===== src/rtl/mac_operand_stage.sv =====
// MAC operand stage: two-entry skid buffer that registers lane operands and
// precomputes per-group product-sign flags. Define MAC_ZERO_DETECT_EN to clear
// a group's flag when either of its operands is all-zero.
module mac_operand_stage #(
    parameter int MAC_CONF_WIDTH = 4,
    parameter int MAC_MIN_WIDTH  = 8
) (
    input  logic                      clk,
    input  logic                      rst,
    input  logic                      en,
    input  logic                      in_valid,
    output logic                      in_ready,
    input  logic [MAC_CONF_WIDTH-1:0] in_cfg,
    input  logic [MAC_MIN_WIDTH-1:0]  A0_in,
    input  logic [MAC_MIN_WIDTH-1:0]  A1_in,
    input  logic [MAC_MIN_WIDTH-1:0]  A2_in,
    input  logic [MAC_MIN_WIDTH-1:0]  A3_in,
    input  logic [MAC_MIN_WIDTH-1:0]  B0_in,
    input  logic [MAC_MIN_WIDTH-1:0]  B1_in,
    input  logic [MAC_MIN_WIDTH-1:0]  B2_in,
    input  logic [MAC_MIN_WIDTH-1:0]  B3_in,
    output logic                      out_valid,
    input  logic                      out_ready,
    output logic [MAC_CONF_WIDTH-1:0] cfg,
    output logic [MAC_MIN_WIDTH-1:0]  A0_out,
    output logic [MAC_MIN_WIDTH-1:0]  A1_out,
    output logic [MAC_MIN_WIDTH-1:0]  A2_out,
    output logic [MAC_MIN_WIDTH-1:0]  A3_out,
    output logic [MAC_MIN_WIDTH-1:0]  B0_out,
    output logic [MAC_MIN_WIDTH-1:0]  B1_out,
    output logic [MAC_MIN_WIDTH-1:0]  B2_out,
    output logic [MAC_MIN_WIDTH-1:0]  B3_out,
    output logic                      A0B0_neg,
    output logic                      A1B1_neg,
    output logic                      A2B2_neg,
    output logic                      A3B3_neg,
    output logic [15:0]               beat_cnt
);

    localparam int W   = MAC_MIN_WIDTH;
    localparam int MSB = MAC_MIN_WIDTH - 1;

    logic [4*W-1:0]            w_inA;
    logic [4*W-1:0]            w_inB;
    logic [3:0]                w_laneNeg;
    logic [3:0]                w_laneZero;
    logic [1:0]                w_pairZero;
    logic                      w_quadZero;
    logic [3:0]                w_negFlags;
    logic                      w_accept;
    logic                      w_transfer;
    logic                      w_skidFullNext;

    logic                      r_mainValid;
    logic [MAC_CONF_WIDTH-1:0] r_mainCfg;
    logic [4*W-1:0]            r_mainA;
    logic [4*W-1:0]            r_mainB;
    logic [3:0]                r_mainNeg;

    logic                      r_skidValid;
    logic [MAC_CONF_WIDTH-1:0] r_skidCfg;
    logic [4*W-1:0]            r_skidA;
    logic [4*W-1:0]            r_skidB;
    logic [3:0]                r_skidNeg;

    logic                      r_inReady;
    logic [15:0]               r_beatCnt;

    assign w_inA = {A3_in, A2_in, A1_in, A0_in};
    assign w_inB = {B3_in, B2_in, B1_in, B0_in};

    assign w_accept   = in_valid & r_inReady & en;
    assign w_transfer = r_mainValid & out_ready & en;

    assign w_laneNeg[0] = A0_in[MSB] ^ B0_in[MSB];
    assign w_laneNeg[1] = A1_in[MSB] ^ B1_in[MSB];
    assign w_laneNeg[2] = A2_in[MSB] ^ B2_in[MSB];
    assign w_laneNeg[3] = A3_in[MSB] ^ B3_in[MSB];

`ifdef MAC_ZERO_DETECT_EN
    assign w_laneZero[0] = (A0_in == '0) | (B0_in == '0);
    assign w_laneZero[1] = (A1_in == '0) | (B1_in == '0);
    assign w_laneZero[2] = (A2_in == '0) | (B2_in == '0);
    assign w_laneZero[3] = (A3_in == '0) | (B3_in == '0);
    assign w_pairZero[0] = ({A1_in, A0_in} == '0) | ({B1_in, B0_in} == '0);
    assign w_pairZero[1] = ({A3_in, A2_in} == '0) | ({B3_in, B2_in} == '0);
    assign w_quadZero    = (w_inA == '0) | (w_inB == '0);
`else
    assign w_laneZero = '0;
    assign w_pairZero = '0;
    assign w_quadZero = 1'b0;
`endif

    // Sign flags: only the top lane of each wide group carries the operand sign.
    always_comb begin
        w_negFlags = '0;
        if (in_cfg[3]) begin
            case (in_cfg[1:0])
                2'b10: begin
                    w_negFlags[3] = w_laneNeg[3] & ~w_quadZero;
                end
                2'b01: begin
                    w_negFlags[1] = w_laneNeg[1] & ~w_pairZero[0];
                    w_negFlags[3] = w_laneNeg[3] & ~w_pairZero[1];
                end
                default: begin
                    w_negFlags = w_laneNeg & ~w_laneZero;
                end
            endcase
        end
    end

    always_comb begin
        w_skidFullNext = r_skidValid;
        if (r_skidValid && w_transfer) begin
            w_skidFullNext = 1'b0;
        end else if (!r_skidValid && w_accept && r_mainValid && !w_transfer) begin
            w_skidFullNext = 1'b1;
        end
    end

    // Main register: refilled from skid first so beats leave in arrival order.
    always_ff @(posedge clk or negedge rst) begin
        if (!rst) begin
            r_mainValid <= 1'b0;
            r_mainCfg   <= '0;
            r_mainA     <= '0;
            r_mainB     <= '0;
            r_mainNeg   <= '0;
        end else if (en) begin
            if (w_transfer) begin
                if (r_skidValid) begin
                    r_mainValid <= 1'b1;
                    r_mainCfg   <= r_skidCfg;
                    r_mainA     <= r_skidA;
                    r_mainB     <= r_skidB;
                    r_mainNeg   <= r_skidNeg;
                end else if (w_accept) begin
                    r_mainValid <= 1'b1;
                    r_mainCfg   <= in_cfg;
                    r_mainA     <= w_inA;
                    r_mainB     <= w_inB;
                    r_mainNeg   <= w_negFlags;
                end else begin
                    r_mainValid <= 1'b0;
                end
            end else if (w_accept && !r_mainValid) begin
                r_mainValid <= 1'b1;
                r_mainCfg   <= in_cfg;
                r_mainA     <= w_inA;
                r_mainB     <= w_inB;
                r_mainNeg   <= w_negFlags;
            end
        end
    end

    // Skid register only fills while main is stalled; in_ready keeps it from overflowing.
    always_ff @(posedge clk or negedge rst) begin
        if (!rst) begin
            r_skidValid <= 1'b0;
            r_skidCfg   <= '0;
            r_skidA     <= '0;
            r_skidB     <= '0;
            r_skidNeg   <= '0;
        end else if (en) begin
            r_skidValid <= w_skidFullNext;
            if (!r_skidValid && w_accept && r_mainValid && !w_transfer) begin
                r_skidCfg <= in_cfg;
                r_skidA   <= w_inA;
                r_skidB   <= w_inB;
                r_skidNeg <= w_negFlags;
            end
        end
    end

    always_ff @(posedge clk or negedge rst) begin
        if (!rst) begin
            r_inReady <= 1'b0;
            r_beatCnt <= '0;
        end else if (en) begin
            r_inReady <= ~w_skidFullNext;
            if (w_transfer && (r_beatCnt != 16'hFFFF)) begin
                r_beatCnt <= r_beatCnt + 16'd1;
            end
        end
    end

    assign in_ready  = r_inReady;
    assign out_valid = r_mainValid;
    assign cfg       = r_mainCfg;
    assign beat_cnt  = r_beatCnt;

    assign A0_out = r_mainA[0*W +: W];
    assign A1_out = r_mainA[1*W +: W];
    assign A2_out = r_mainA[2*W +: W];
    assign A3_out = r_mainA[3*W +: W];
    assign B0_out = r_mainB[0*W +: W];
    assign B1_out = r_mainB[1*W +: W];
    assign B2_out = r_mainB[2*W +: W];
    assign B3_out = r_mainB[3*W +: W];

    assign A0B0_neg = r_mainNeg[0];
    assign A1B1_neg = r_mainNeg[1];
    assign A2B2_neg = r_mainNeg[2];
    assign A3B3_neg = r_mainNeg[3];

endmodule


===== config.mk =====
export PLATFORM = asap7
export DESIGN_NAME = mac_operand_stage
export DESIGN_NICKNAME = d
export VERILOG_FILES = /design/src/rtl/mac_operand_stage.sv
export SDC_FILE = /design/constraint.sdc
export NUM_CORES = 1
export LEC_CHECK = 0
export BUFFER_PORTS_ARGS = -buffer_cell BUFx2_ASAP7_75t_R
export CAP_MARGIN = 0
export CORE_ASPECT_RATIO = 0.5
export CORE_MARGIN = 1
export CORE_UTILIZATION = 30
export CORNER = WC
export CTS_CLUSTER_DIAMETER = 15
export DETAILED_ROUTE_END_ITERATION = 7
export PLACE_DENSITY = 0.56
export SETUP_SLACK_MARGIN = 5.0
export SLEW_MARGIN = 20
export SYNTH_ARGS = -nofsm -noshare
export SYNTH_HDL_FRONTEND = slang
export SYNTH_SLANG_ARGS = --single-unit

===== constraint.sdc =====
# times in ps, capacitances in fF
create_clock -name clk -period 430 [get_ports clk]
set_clock_uncertainty 5 [all_clocks]
set_input_delay 86 -clock clk [delete_from_list [all_inputs] [get_ports clk]]
set_output_delay 86 -clock clk [all_outputs]
set_load 5 [all_outputs]

===== asap7_excerpts/config.mk =====
# From asap7/config.mk (excerpt)
# A value set with ?= is a default, which the design's own settings replace.
export DONT_USE_CELLS          = *x1p*_ASAP7* *xp*_ASAP7*
export DONT_USE_CELLS          += SDF* ICG*
export PLACE_DENSITY ?= 0.60
export MIN_ROUTING_LAYER       ?= M2
export MIN_CLK_ROUTING_LAYER   ?= M4
export MAX_ROUTING_LAYER       ?= M7

===== asap7_excerpts/tech.lef =====
# From asap7/lef/asap7_tech_1x_201209.lef (excerpt)
LAYER M2
  TYPE ROUTING ;
  DIRECTION HORIZONTAL ;
  WIDTH 0.018 ;
  PITCH 0.045 0.036 ;
END M2
LAYER M3
  TYPE ROUTING ;
  DIRECTION VERTICAL ;
  PITCH 0.036 ;
  WIDTH 0.018 ;
END M3
LAYER M4
  TYPE ROUTING ;
  DIRECTION HORIZONTAL ;
  PITCH 0.048 ;
  WIDTH 0.024 ;
END M4
LAYER M5
  TYPE ROUTING ;
  DIRECTION VERTICAL ;
  PITCH 0.048 ;
  WIDTH 0.024 ;
END M5
LAYER M6
  TYPE ROUTING ;
  DIRECTION HORIZONTAL ;
  PITCH 0.064 ;
  WIDTH 0.032 ;
END M6
LAYER M7
  TYPE ROUTING ;
  DIRECTION VERTICAL ;
  PITCH 0.064 ;
  WIDTH 0.032 ;
  TYPE ROUTING ;
  DIRECTION VERTICAL ;
END M7
# From asap7/lef/asap7sc7p5t_28_R_1x_220121a.lef (excerpt)
SITE asap7sc7p5t
  CLASS CORE ;
  SIZE 0.054 BY 0.270 ;
END asap7sc7p5t

===== asap7_excerpts/setRC.tcl =====
# From asap7/setRC.tcl (excerpt)
# kohm/um and fF/um, for estimates until the routed wires are extracted.
set_layer_rc -layer M2 -resistance 4.62311E-02 -capacitance 1.84542E-01
set_layer_rc -layer M3 -resistance 3.63251E-02 -capacitance 1.53955E-01
set_layer_rc -layer M4 -resistance 2.03083E-02 -capacitance 1.89434E-01
set_layer_rc -layer M5 -resistance 1.93005E-02 -capacitance 1.71593E-01
set_layer_rc -layer M6 -resistance 1.18619E-02 -capacitance 1.76146E-01
set_layer_rc -layer M7 -resistance 1.25311E-02 -capacitance 1.47030E-01
set_wire_rc -signal -resistance 3.23151E-02 -capacitance 1.73323E-01
set_wire_rc -clock -resistance 5.13971E-02 -capacitance 1.44549E-01

===== asap7_excerpts/cells.lib =====
/* Parts of the Liberty data used for synthesis and timing (excerpt, values as in the source). It
   holds, for a selection of cell families, the type with the most instances after synthesis. Some
   cells of the worst setup path after layout are included. Delay tables are given for some arcs of
   that path, cut to the rows and columns near its slews and loads. Where several tables fit an
   arc's edges, the slowest sets its delay; tables that set no delay on this path are left out. All
   files have the units and conditions of the first. Everything else is left out. */
/* asap7/lib/NLDM/asap7sc7p5t_AO_RVT_SS_nldm_211120.lib.gz */
library (asap7sc7p5t_AO_RVT_SS_nldm_211120) {
  delay_model : table_lookup;
  capacitive_load_unit (1,ff);
  leakage_power_unit : "1pW";
  time_unit : "1ps";
  voltage_unit : "1V";
  nom_temperature : 100;
  nom_voltage : 0.63;
  operating_conditions (PVT_0P63V_100C) {
    process : 1;
    temperature : 100;
    voltage : 0.63;
  }
  lu_table_template (delay_template_7x7_x1) {
    variable_1 : input_net_transition;
    variable_2 : total_output_net_capacitance;
  }
  cell (AO21x1_ASAP7_75t_R) {
    area : 0.08748;
    pin (Y) {
      direction : output;
      function : "(A1 * A2) + (B)";
      timing () {
        related_pin : "B";
        timing_sense : positive_unate;
        timing_type : combinational;
        when : "(!A1 * A2)";
        cell_fall (delay_template_7x7_x1) {
          index_1 ("20, 40");
          index_2 ("0.72, 1.44, 2.88");
          values ( \
            "34.9007, 39.5338, 47.4676", \
            "39.6074, 44.2429, 52.202" \
          );
        }
      }
    }
    pin (A1) {
      direction : input;
      capacitance : 0.514506;
    }
    pin (A2) {
      direction : input;
      capacitance : 0.528252;
    }
    pin (B) {
      direction : input;
      capacitance : 0.529141;
    }
  }
  cell (AOI21x1_ASAP7_75t_R) {
    area : 0.11664;
    leakage_power () {
      value : 1808.77;
    }
    pin (Y) {
      direction : output;
      function : "(!A1 * !B) + (!A2 * !B)";
    }
    pin (A1) {
      direction : input;
      capacitance : 1.02945;
    }
    pin (A2) {
      direction : input;
      capacitance : 0.885352;
    }
    pin (B) {
      direction : input;
      capacitance : 1.06635;
    }
  }
}
/* asap7/lib/NLDM/asap7sc7p5t_INVBUF_RVT_SS_nldm_220122.lib.gz */
library (asap7sc7p5t_INVBUF_RVT_SS_nldm_211120) {
  lu_table_template (delay_template_7x7_x1) {
    variable_1 : input_net_transition;
    variable_2 : total_output_net_capacitance;
  }
  cell (BUFx3_ASAP7_75t_R) {
    area : 0.08748;
    pin (Y) {
      direction : output;
      function : "A";
      timing () {
        related_pin : "A";
        timing_sense : positive_unate;
        timing_type : combinational;
        cell_rise (delay_template_7x7_x1) {
          index_1 ("20, 40, 80");
          index_2 ("23.04, 46.08");
          values ( \
            "75.0318, 124.384", \
            "81.7746, 131.14", \
            "91.8163, 141.166" \
          );
        }
      }
    }
    pin (A) {
      direction : input;
      capacitance : 0.587707;
    }
  }
  cell (INVx1_ASAP7_75t_R) {
    area : 0.04374;
    leakage_power () {
      value : 707.158;
    }
    pin (Y) {
      direction : output;
      function : "!A";
    }
    pin (A) {
      direction : input;
      capacitance : 0.578766;
    }
  }
}
/* asap7/lib/NLDM/asap7sc7p5t_OA_RVT_SS_nldm_211120.lib.gz */
library (asap7sc7p5t_OA_RVT_SS_nldm_211120) {
  cell (OA21x2_ASAP7_75t_R) {
    area : 0.10206;
    leakage_power () {
      value : 2495.68;
    }
    pin (Y) {
      direction : output;
      function : "(A1 * B) + (A2 * B)";
    }
    pin (A1) {
      direction : input;
      capacitance : 0.513005;
    }
    pin (A2) {
      direction : input;
      capacitance : 0.542924;
    }
    pin (B) {
      direction : input;
      capacitance : 0.531608;
    }
  }
}
/* asap7/lib/NLDM/asap7sc7p5t_SEQ_RVT_SS_nldm_220123.lib */
library (asap7sc7p5t_SEQ_RVT_SS_nldm_220123) {
  lu_table_template (delay_template_7x7) {
    variable_1 : input_net_transition;
    variable_2 : total_output_net_capacitance;
  }
  cell (DFFASRHQNx1_ASAP7_75t_R) {
    area : 0.37908;
    leakage_power () {
      value : 4004.39;
    }
    pin (QN) {
      direction : output;
      function : "IQN";
      timing () {
        related_pin : "CLK";
        timing_sense : non_unate;
        timing_type : rising_edge;
        cell_fall (delay_template_7x7) {
          index_1 ("5, 10, 20");
          index_2 ("2.88, 5.76, 11.52");
          values ( \
            "103.894, 124.444, 157.11", \
            "105.75, 126.286, 158.988", \
            "109.433, 129.978, 162.66" \
          );
        }
      }
    }
    pin (CLK) {
      direction : input;
      capacitance : 0.433982;
    }
    pin (D) {
      direction : input;
      capacitance : 0.527811;
    }
    pin (RESETN) {
      direction : input;
      capacitance : 0.704025;
    }
    pin (SETN) {
      direction : input;
      capacitance : 1.02641;
    }
    ff (IQN,IQNN) {
      clear : "!SETN";
      clocked_on : "CLK";
      next_state : "!D";
      preset : "!RESETN";
    }
  }
}
/* asap7/lib/NLDM/asap7sc7p5t_SIMPLE_RVT_SS_nldm_211120.lib.gz */
library (asap7sc7p5t_SIMPLE_RVT_SS_nldm_211120) {
  lu_table_template (delay_template_7x7_x1) {
    variable_1 : input_net_transition;
    variable_2 : total_output_net_capacitance;
  }
  cell (AND5x2_ASAP7_75t_R) {
    area : 0.2916;
    pin (Y) {
      direction : output;
      function : "(A * B * C * D * E)";
      timing () {
        related_pin : "E";
        timing_sense : positive_unate;
        timing_type : combinational;
        cell_rise (delay_template_7x7_x1) {
          index_1 ("20, 40");
          index_2 ("5.76, 11.52");
          values ( \
            "77.3268, 98.0299", \
            "81.2352, 101.884" \
          );
        }
      }
    }
    pin (A) {
      direction : input;
      capacitance : 0.930814;
    }
    pin (B) {
      direction : input;
      capacitance : 0.885103;
    }
    pin (C) {
      direction : input;
      capacitance : 0.912315;
    }
    pin (D) {
      direction : input;
      capacitance : 0.881985;
    }
    pin (E) {
      direction : input;
      capacitance : 0.86807;
    }
  }
  cell (NOR2x1_ASAP7_75t_R) {
    area : 0.08748;
    pin (Y) {
      direction : output;
      function : "(!A * !B)";
      timing () {
        related_pin : "A";
        timing_sense : negative_unate;
        timing_type : combinational;
        cell_rise (delay_template_7x7_x1) {
          index_1 ("20, 40, 80, 160");
          index_2 ("0.72, 1.44, 2.88, 5.76");
          values ( \
            "18.4022, 23.1218, 32.4145, 50.7577", \
            "22.2957, 27.9085, 37.6717, 56.067", \
            "26.8562, 33.9783, 45.6601, 66.0198", \
            "31.4828, 40.9986, 56.349, 81.5461" \
          );
        }
      }
      timing () {
        related_pin : "B";
        timing_sense : negative_unate;
        timing_type : combinational;
        cell_fall (delay_template_7x7_x1) {
          index_1 ("40, 80, 160");
          index_2 ("0.72, 1.44, 2.88");
          values ( \
            "20.5977, 25.8017, 33.9297", \
            "27.8939, 35.2207, 46.3748", \
            "38.4387, 48.4326, 64.1508" \
          );
        }
      }
    }
    pin (A) {
      direction : input;
      capacitance : 0.940205;
    }
    pin (B) {
      direction : input;
      capacitance : 0.955654;
    }
  }
  cell (OR4x1_ASAP7_75t_R) {
    area : 0.10206;
    leakage_power () {
      value : 1032.95;
    }
    pin (Y) {
      direction : output;
      function : "(A) + (B) + (C) + (D)";
    }
    pin (A) {
      direction : input;
      capacitance : 0.553988;
    }
    pin (B) {
      direction : input;
      capacitance : 0.50988;
    }
    pin (C) {
      direction : input;
      capacitance : 0.505853;
    }
    pin (D) {
      direction : input;
      capacitance : 0.524946;
    }
  }
}

Use of the excerpt's cells after synthesis
Instances and area: DFFASRHQNx1 (count 163, total area 61.790 sq um); INVx1 (count 161, total area 7.042 sq um); OA21x2 (count 148, total area 15.105 sq um); OR4x1 (count 79, total area 8.063 sq um); AOI21x1 (count 78, total area 9.098 sq um); NOR2x1 (count 73, total area 6.386 sq um); AO21x1 (count 71, total area 6.211 sq um); BUFx3 (count 12, total area 1.050 sq um); AND5x2 (count 1, total area 0.292 sq um); types not in the excerpt (24) (count 119, total area 11.577 sq um); all cells (count 905, total area 126.613 sq um).

Cell delays on the worst setup path of the routed design
Extracted parasitics: loads include the wires, and delays are computed at the effective capacitance, not at the whole load.

Path kind: register -> register. Clock arrival at the launching flip-flop: 115.5 ps.

Arcs: DFFASRHQNx1 (timing arc CLK to QN, edge in and out rise to fall, wire delay to the input 0.0 ps, input transition 18.7 ps, output load 3.47 fF, cell delay 113.0 ps, arrival at the output 228.5 ps); NOR2x1 (timing arc A to Y, edge in and out fall to rise, wire delay to the input 0.2 ps, input transition 66.7 ps, output load 1.61 fF, cell delay 33.3 ps, arrival at the output 261.9 ps); AND5x2 (timing arc E to Y, edge in and out rise to rise, wire delay to the input 0.1 ps, input transition 38.0 ps, output load 4.07 fF, cell delay 74.7 ps, arrival at the output 336.7 ps); BUFx3 (timing arc A to Y, edge in and out rise to rise, wire delay to the input 0.4 ps, input transition 44.4 ps, output load 26.65 fF, cell delay 85.6 ps, arrival at the output 422.7 ps); NOR2x1 (timing arc B to Y, edge in and out rise to fall, wire delay to the input 10.6 ps, input transition 146.0 ps, output load 0.72 fF, cell delay 36.6 ps, arrival at the output 469.9 ps); AO21x1 (timing arc B to Y, edge in and out fall to fall, wire delay to the input 0.1 ps, input transition 37.0 ps, output load 0.72 fF, cell delay 38.9 ps, arrival at the output 508.8 ps).

Arrival: 508.9 ps. Data required time: 524.4 ps. Slack: 15.5 ps.

==> summary.md <==
| Metric | Value |
|---|---|
| Share of the synthesized area in the top cell type | `0.4880` |
| Most common cell in the synthesized netlist | `DFFASRHQNx1` |
| Ratio of cells with drive above 1 in the final layout | `0.3619` |
| ANT cells | `0` |
| Crit-path max FO | `30` |
| CP endpoint kind | `register` |
| Final Setup Violations | `0` |
| Hold WS | `-0.9039 ps` |
| FF-to-FF End | `r_skidB[27]` |
| Worst r2r src | `out_valid` |
| Critical Path Sink | `r_skidB[27]` |
| Non-filler instance count after layout | `1415` |
| Clock sinks | `163` |
| Clk buf depth | `2` |
| WL M2 | `1.079 mm` |
| Flop pwr share | `0.392` |
| Synth area leader | `DFFASRHQNx1` |
| Vias in the first global route | `9204` |
| Status | `finished with violations` |
| Data required, critical path | `524 ps` |
| Layout area overhead | `25.28%` |
| # port buffers | `162` |
| Filler cell count | `2054` |
| Slew HR | `0.3375` |
| Vias | `9525` |
| R2R cell count | `5` |
| Post-synth top cells | `163 x DFFASRHQNx1, 161 x INVx1, 148 x OA21x2` |
| Ys flop type | `DFFASRHQNx1` |
| Starting DRT DRC Count | `211` |
| Clock share of power | `0.518` |
| Clk root buf | `BUFx8` |
| Io pins | `163` |
| Final hold viol count | `1` |
| Hpwl dp | `2.086 mm` |
| Total power | `0.7680 mW` |
| F_max | `2.413 GHz` |
| Routed wl M4 | `206 um` |
| DR vias/cell | `6.731` |
| Worst VDD drop | `3093 uV` |
| Starting density of the core | `0.3051` |
| CTS Buf Count | `17` |
| Mapped cell area | `126.6 sq um` |
| Worst Tran Pin Value | `212.0 ps` |
| Hold WC Path Type | `in2async` |
| WL/cell | `2.156 um` |
| Gr ovfl total | `0` |
| GPL Wtd Cong | `0.5396` |
| Mean Syn Cell Area | `0.1399 sq um` |
| Syn Inst Count | `905` |
| Synth Register Bits | `163` |
| Dpl cells | `1326` |
| Core area | `415.0 sq um` |
| DIE WIDTH | `31.05 um` |
| Clk slew on worst S/H paths | `19 ps` |
| Cell Pwr Density | `4842 mW/mm^2` |
| Critical path arrival | `509 ps` |
| Ys async rst share | `1.000` |
| Worst Setup Start Kind | `register` |
| Period utilization | `0.9639` |
| Clock Latency Late Sink | `117 ps` |
| Die Span Y | `16.53 um` |
| CTS tree | `done` |
| Max Slew Vio Count | `0` |
| CP Launch Point | `out_valid` |
| Global-route wire length before repair | `4.700 mm` |
| Register area | `61.79 sq um` |
| # nets final | `1342` |
| R2R Setup Slk | `16 ps` |
| Post-synth cell types | `33` |
| Drt drc | `0` |
| Sw frac | `0.2542` |
| Drt total wl | `3.051 mm` |
| Net Switching | `0.1952 mW` |
| Antenna-violating nets left | `0` |
| Synth top area cells | `DFFASRHQNx1 49%, OA21x2 12%, AOI21x1 7.2%, OR4x1 6.4%, INVx1 5.6%` |
| Area occupied by multi-input gates | `51.86 sq um` |
| Failing checks | `hold timing` |
| Comb power frac | `0.089` |
| Detailed Routing Iterations Pass 1 | `4` |
| CTS H-tree depth | `4` |
| Pin count of the biggest net entering global routing | `73` |
| M3 routed WL | `1.591 mm` |
| Kind of critical path | `reg2reg` |
| RSZ-0062 raised after global routing | `no` |
| Yosys warns | `1` |
| Die area | `513.2 sq um` |
| Pint | `0.5710 mW` |
| GRT Util Overall | `0.07263` |
| LEAKAGE | `1789 nW` |
| Register area share after synthesis | `0.4880` |
| Final TNS setup | `0 ps` |
| Max-Cap Viols | `0` |
| Row count | `53` |
| Fin crit period | `414.5 ps` |
## timing repair
item,4_1_cts,5_1_grt
endpoints found under the hold margin,83,19
endpoints found under the setup margin,0,44
gates resized for setup,0,5
setup buffers,0,1
hold buffers,37,19
## state kept, by name, summed over array words and instances, names as in the netlist, 4 cells and up
| name | flops |
|---|---|
| r_skidCfg | 4 |
| r_skidA | 32 |
| r_mainA | 32 |
| r_skidB | 32 |
| cfg | 4 |
| r_mainNeg | 4 |
| r_skidNeg | 4 |
| beat_cnt | 16 |
| r_mainB | 32 |
## stage by stage
| step | util | setup WS, ps | cell area, sq um |
|---|---|---|---|
| after floorplan | - | 20.28 | 133.7 |
| after global placement | 0.3553 | 26.50 | 147.4 |
| after detailed placement | 0.3553 | 19.46 | 147.4 |
| after CTS | 0.3785 | 6.653 | 157.1 |
| after global routing | 0.3822 | 5.131 | 158.6 |
| final | 0.3822 | 15.51 | 158.6 |
## metal layers
| layer | vias up | share of wire | global-route usage |
|---|---|---|---|
| M7 | - | 0 | 0 |
| M6 | 0 | 0 | 0 |
| M5 | 2 | 0.057 | 0.02691 |
| M4 | 180 | 0.068 | 0.01988 |
| M3 | 486 | 0.52 | 0.1607 |
| M2 | 5309 | 0.35 | 0.1454 |
| M1 | 3548 | - | - |
## area by class of cell
type / count / area share
Sequential cell: 163 / 0.3896
Multi-Input combinational cell: 504 / 0.3270
Timing Repair Buffer: 257 / 0.1251
Inverter: 163 / 0.04513
Tie cell: 163 / 0.04495
Clock buffer: 21 / 0.03805
Tap cell: 133 / 0.02445
Clock inverter: 11 / 0.005791
## kinds of logic after synthesis
logic type,count (synthesis),synth area share
xor gates and xnor gates,15,0.01958
and+or+nand+nor,184,0.1413
other,1,0.0003455
AOI/OAI and AO/OA,305,0.2487
buffers and inverters,237,0.1020
DFF,163,0.4880
## critical path: stages, from the launching register on
cell         delay, ps
DFFASRHQNx1        113
NOR2x1              33
AND5x2              75
BUFx3               86
NOR2x1              37
AO21x1              39
## power by group through the flow
| stage | clock, mW | sequential (mW) | combinational, mW |
|---|---|---|---|
| after floorplan | 0 | 0.308 | 0.0361 |
| after global placement | 0 | 0.307 | 0.0616 |
| after detailed placement | 0 | 0.307 | 0.0619 |
| after CTS | 0.402 | 0.301 | 0.0665 |
| after global routing | 0.414 | 0.301 | 0.0729 |
| final | 0.398 | 0.301 | 0.0686 |
## worst min-delay path by stage
stage	startpoint	endpoint	slack (ps)	cells after the start
global placement	r_skidNeg[3]	r_skidNeg[3]	77	1
global route	rst	r_skidB[12]	0.3	2
detailed placement	r_skidNeg[3]	r_skidNeg[3]	79	1
floorplan	rst	beat_cnt[0]	53	0
finish	rst	r_skidB[12]	-0.9	2
CTS	A1_in[3]	r_skidA[11]	0.2	2
## layout by cell type, fill, tap and decap left out, types with 2 or more instances in the layout
cell	count
BUFx2	231
DFFASRHQNx1	163
TIEHIx1	163
INVx1	161
OA21x2	148
OR4x1	79
AOI21x1	78
NOR2x1	73
AO21x1	71
BUFx16f	16
BUFx3	10
OR3x1	9
BUFx6f	9
XNOR2x2	8
BUFx5	7
INVx3	6
XNOR2x1	5
OR4x2	4
BUFx8	4
OR2x2	3
NAND2x1	3
AND2x2	3
NOR3x1	3
INVx4	3
INVx2	2
XOR2x2	2
OR5x1	2
OA211x2	2
AND3x1	2
OAI21x1	2
Note: power is estimated with default switching activity, not from simulation.
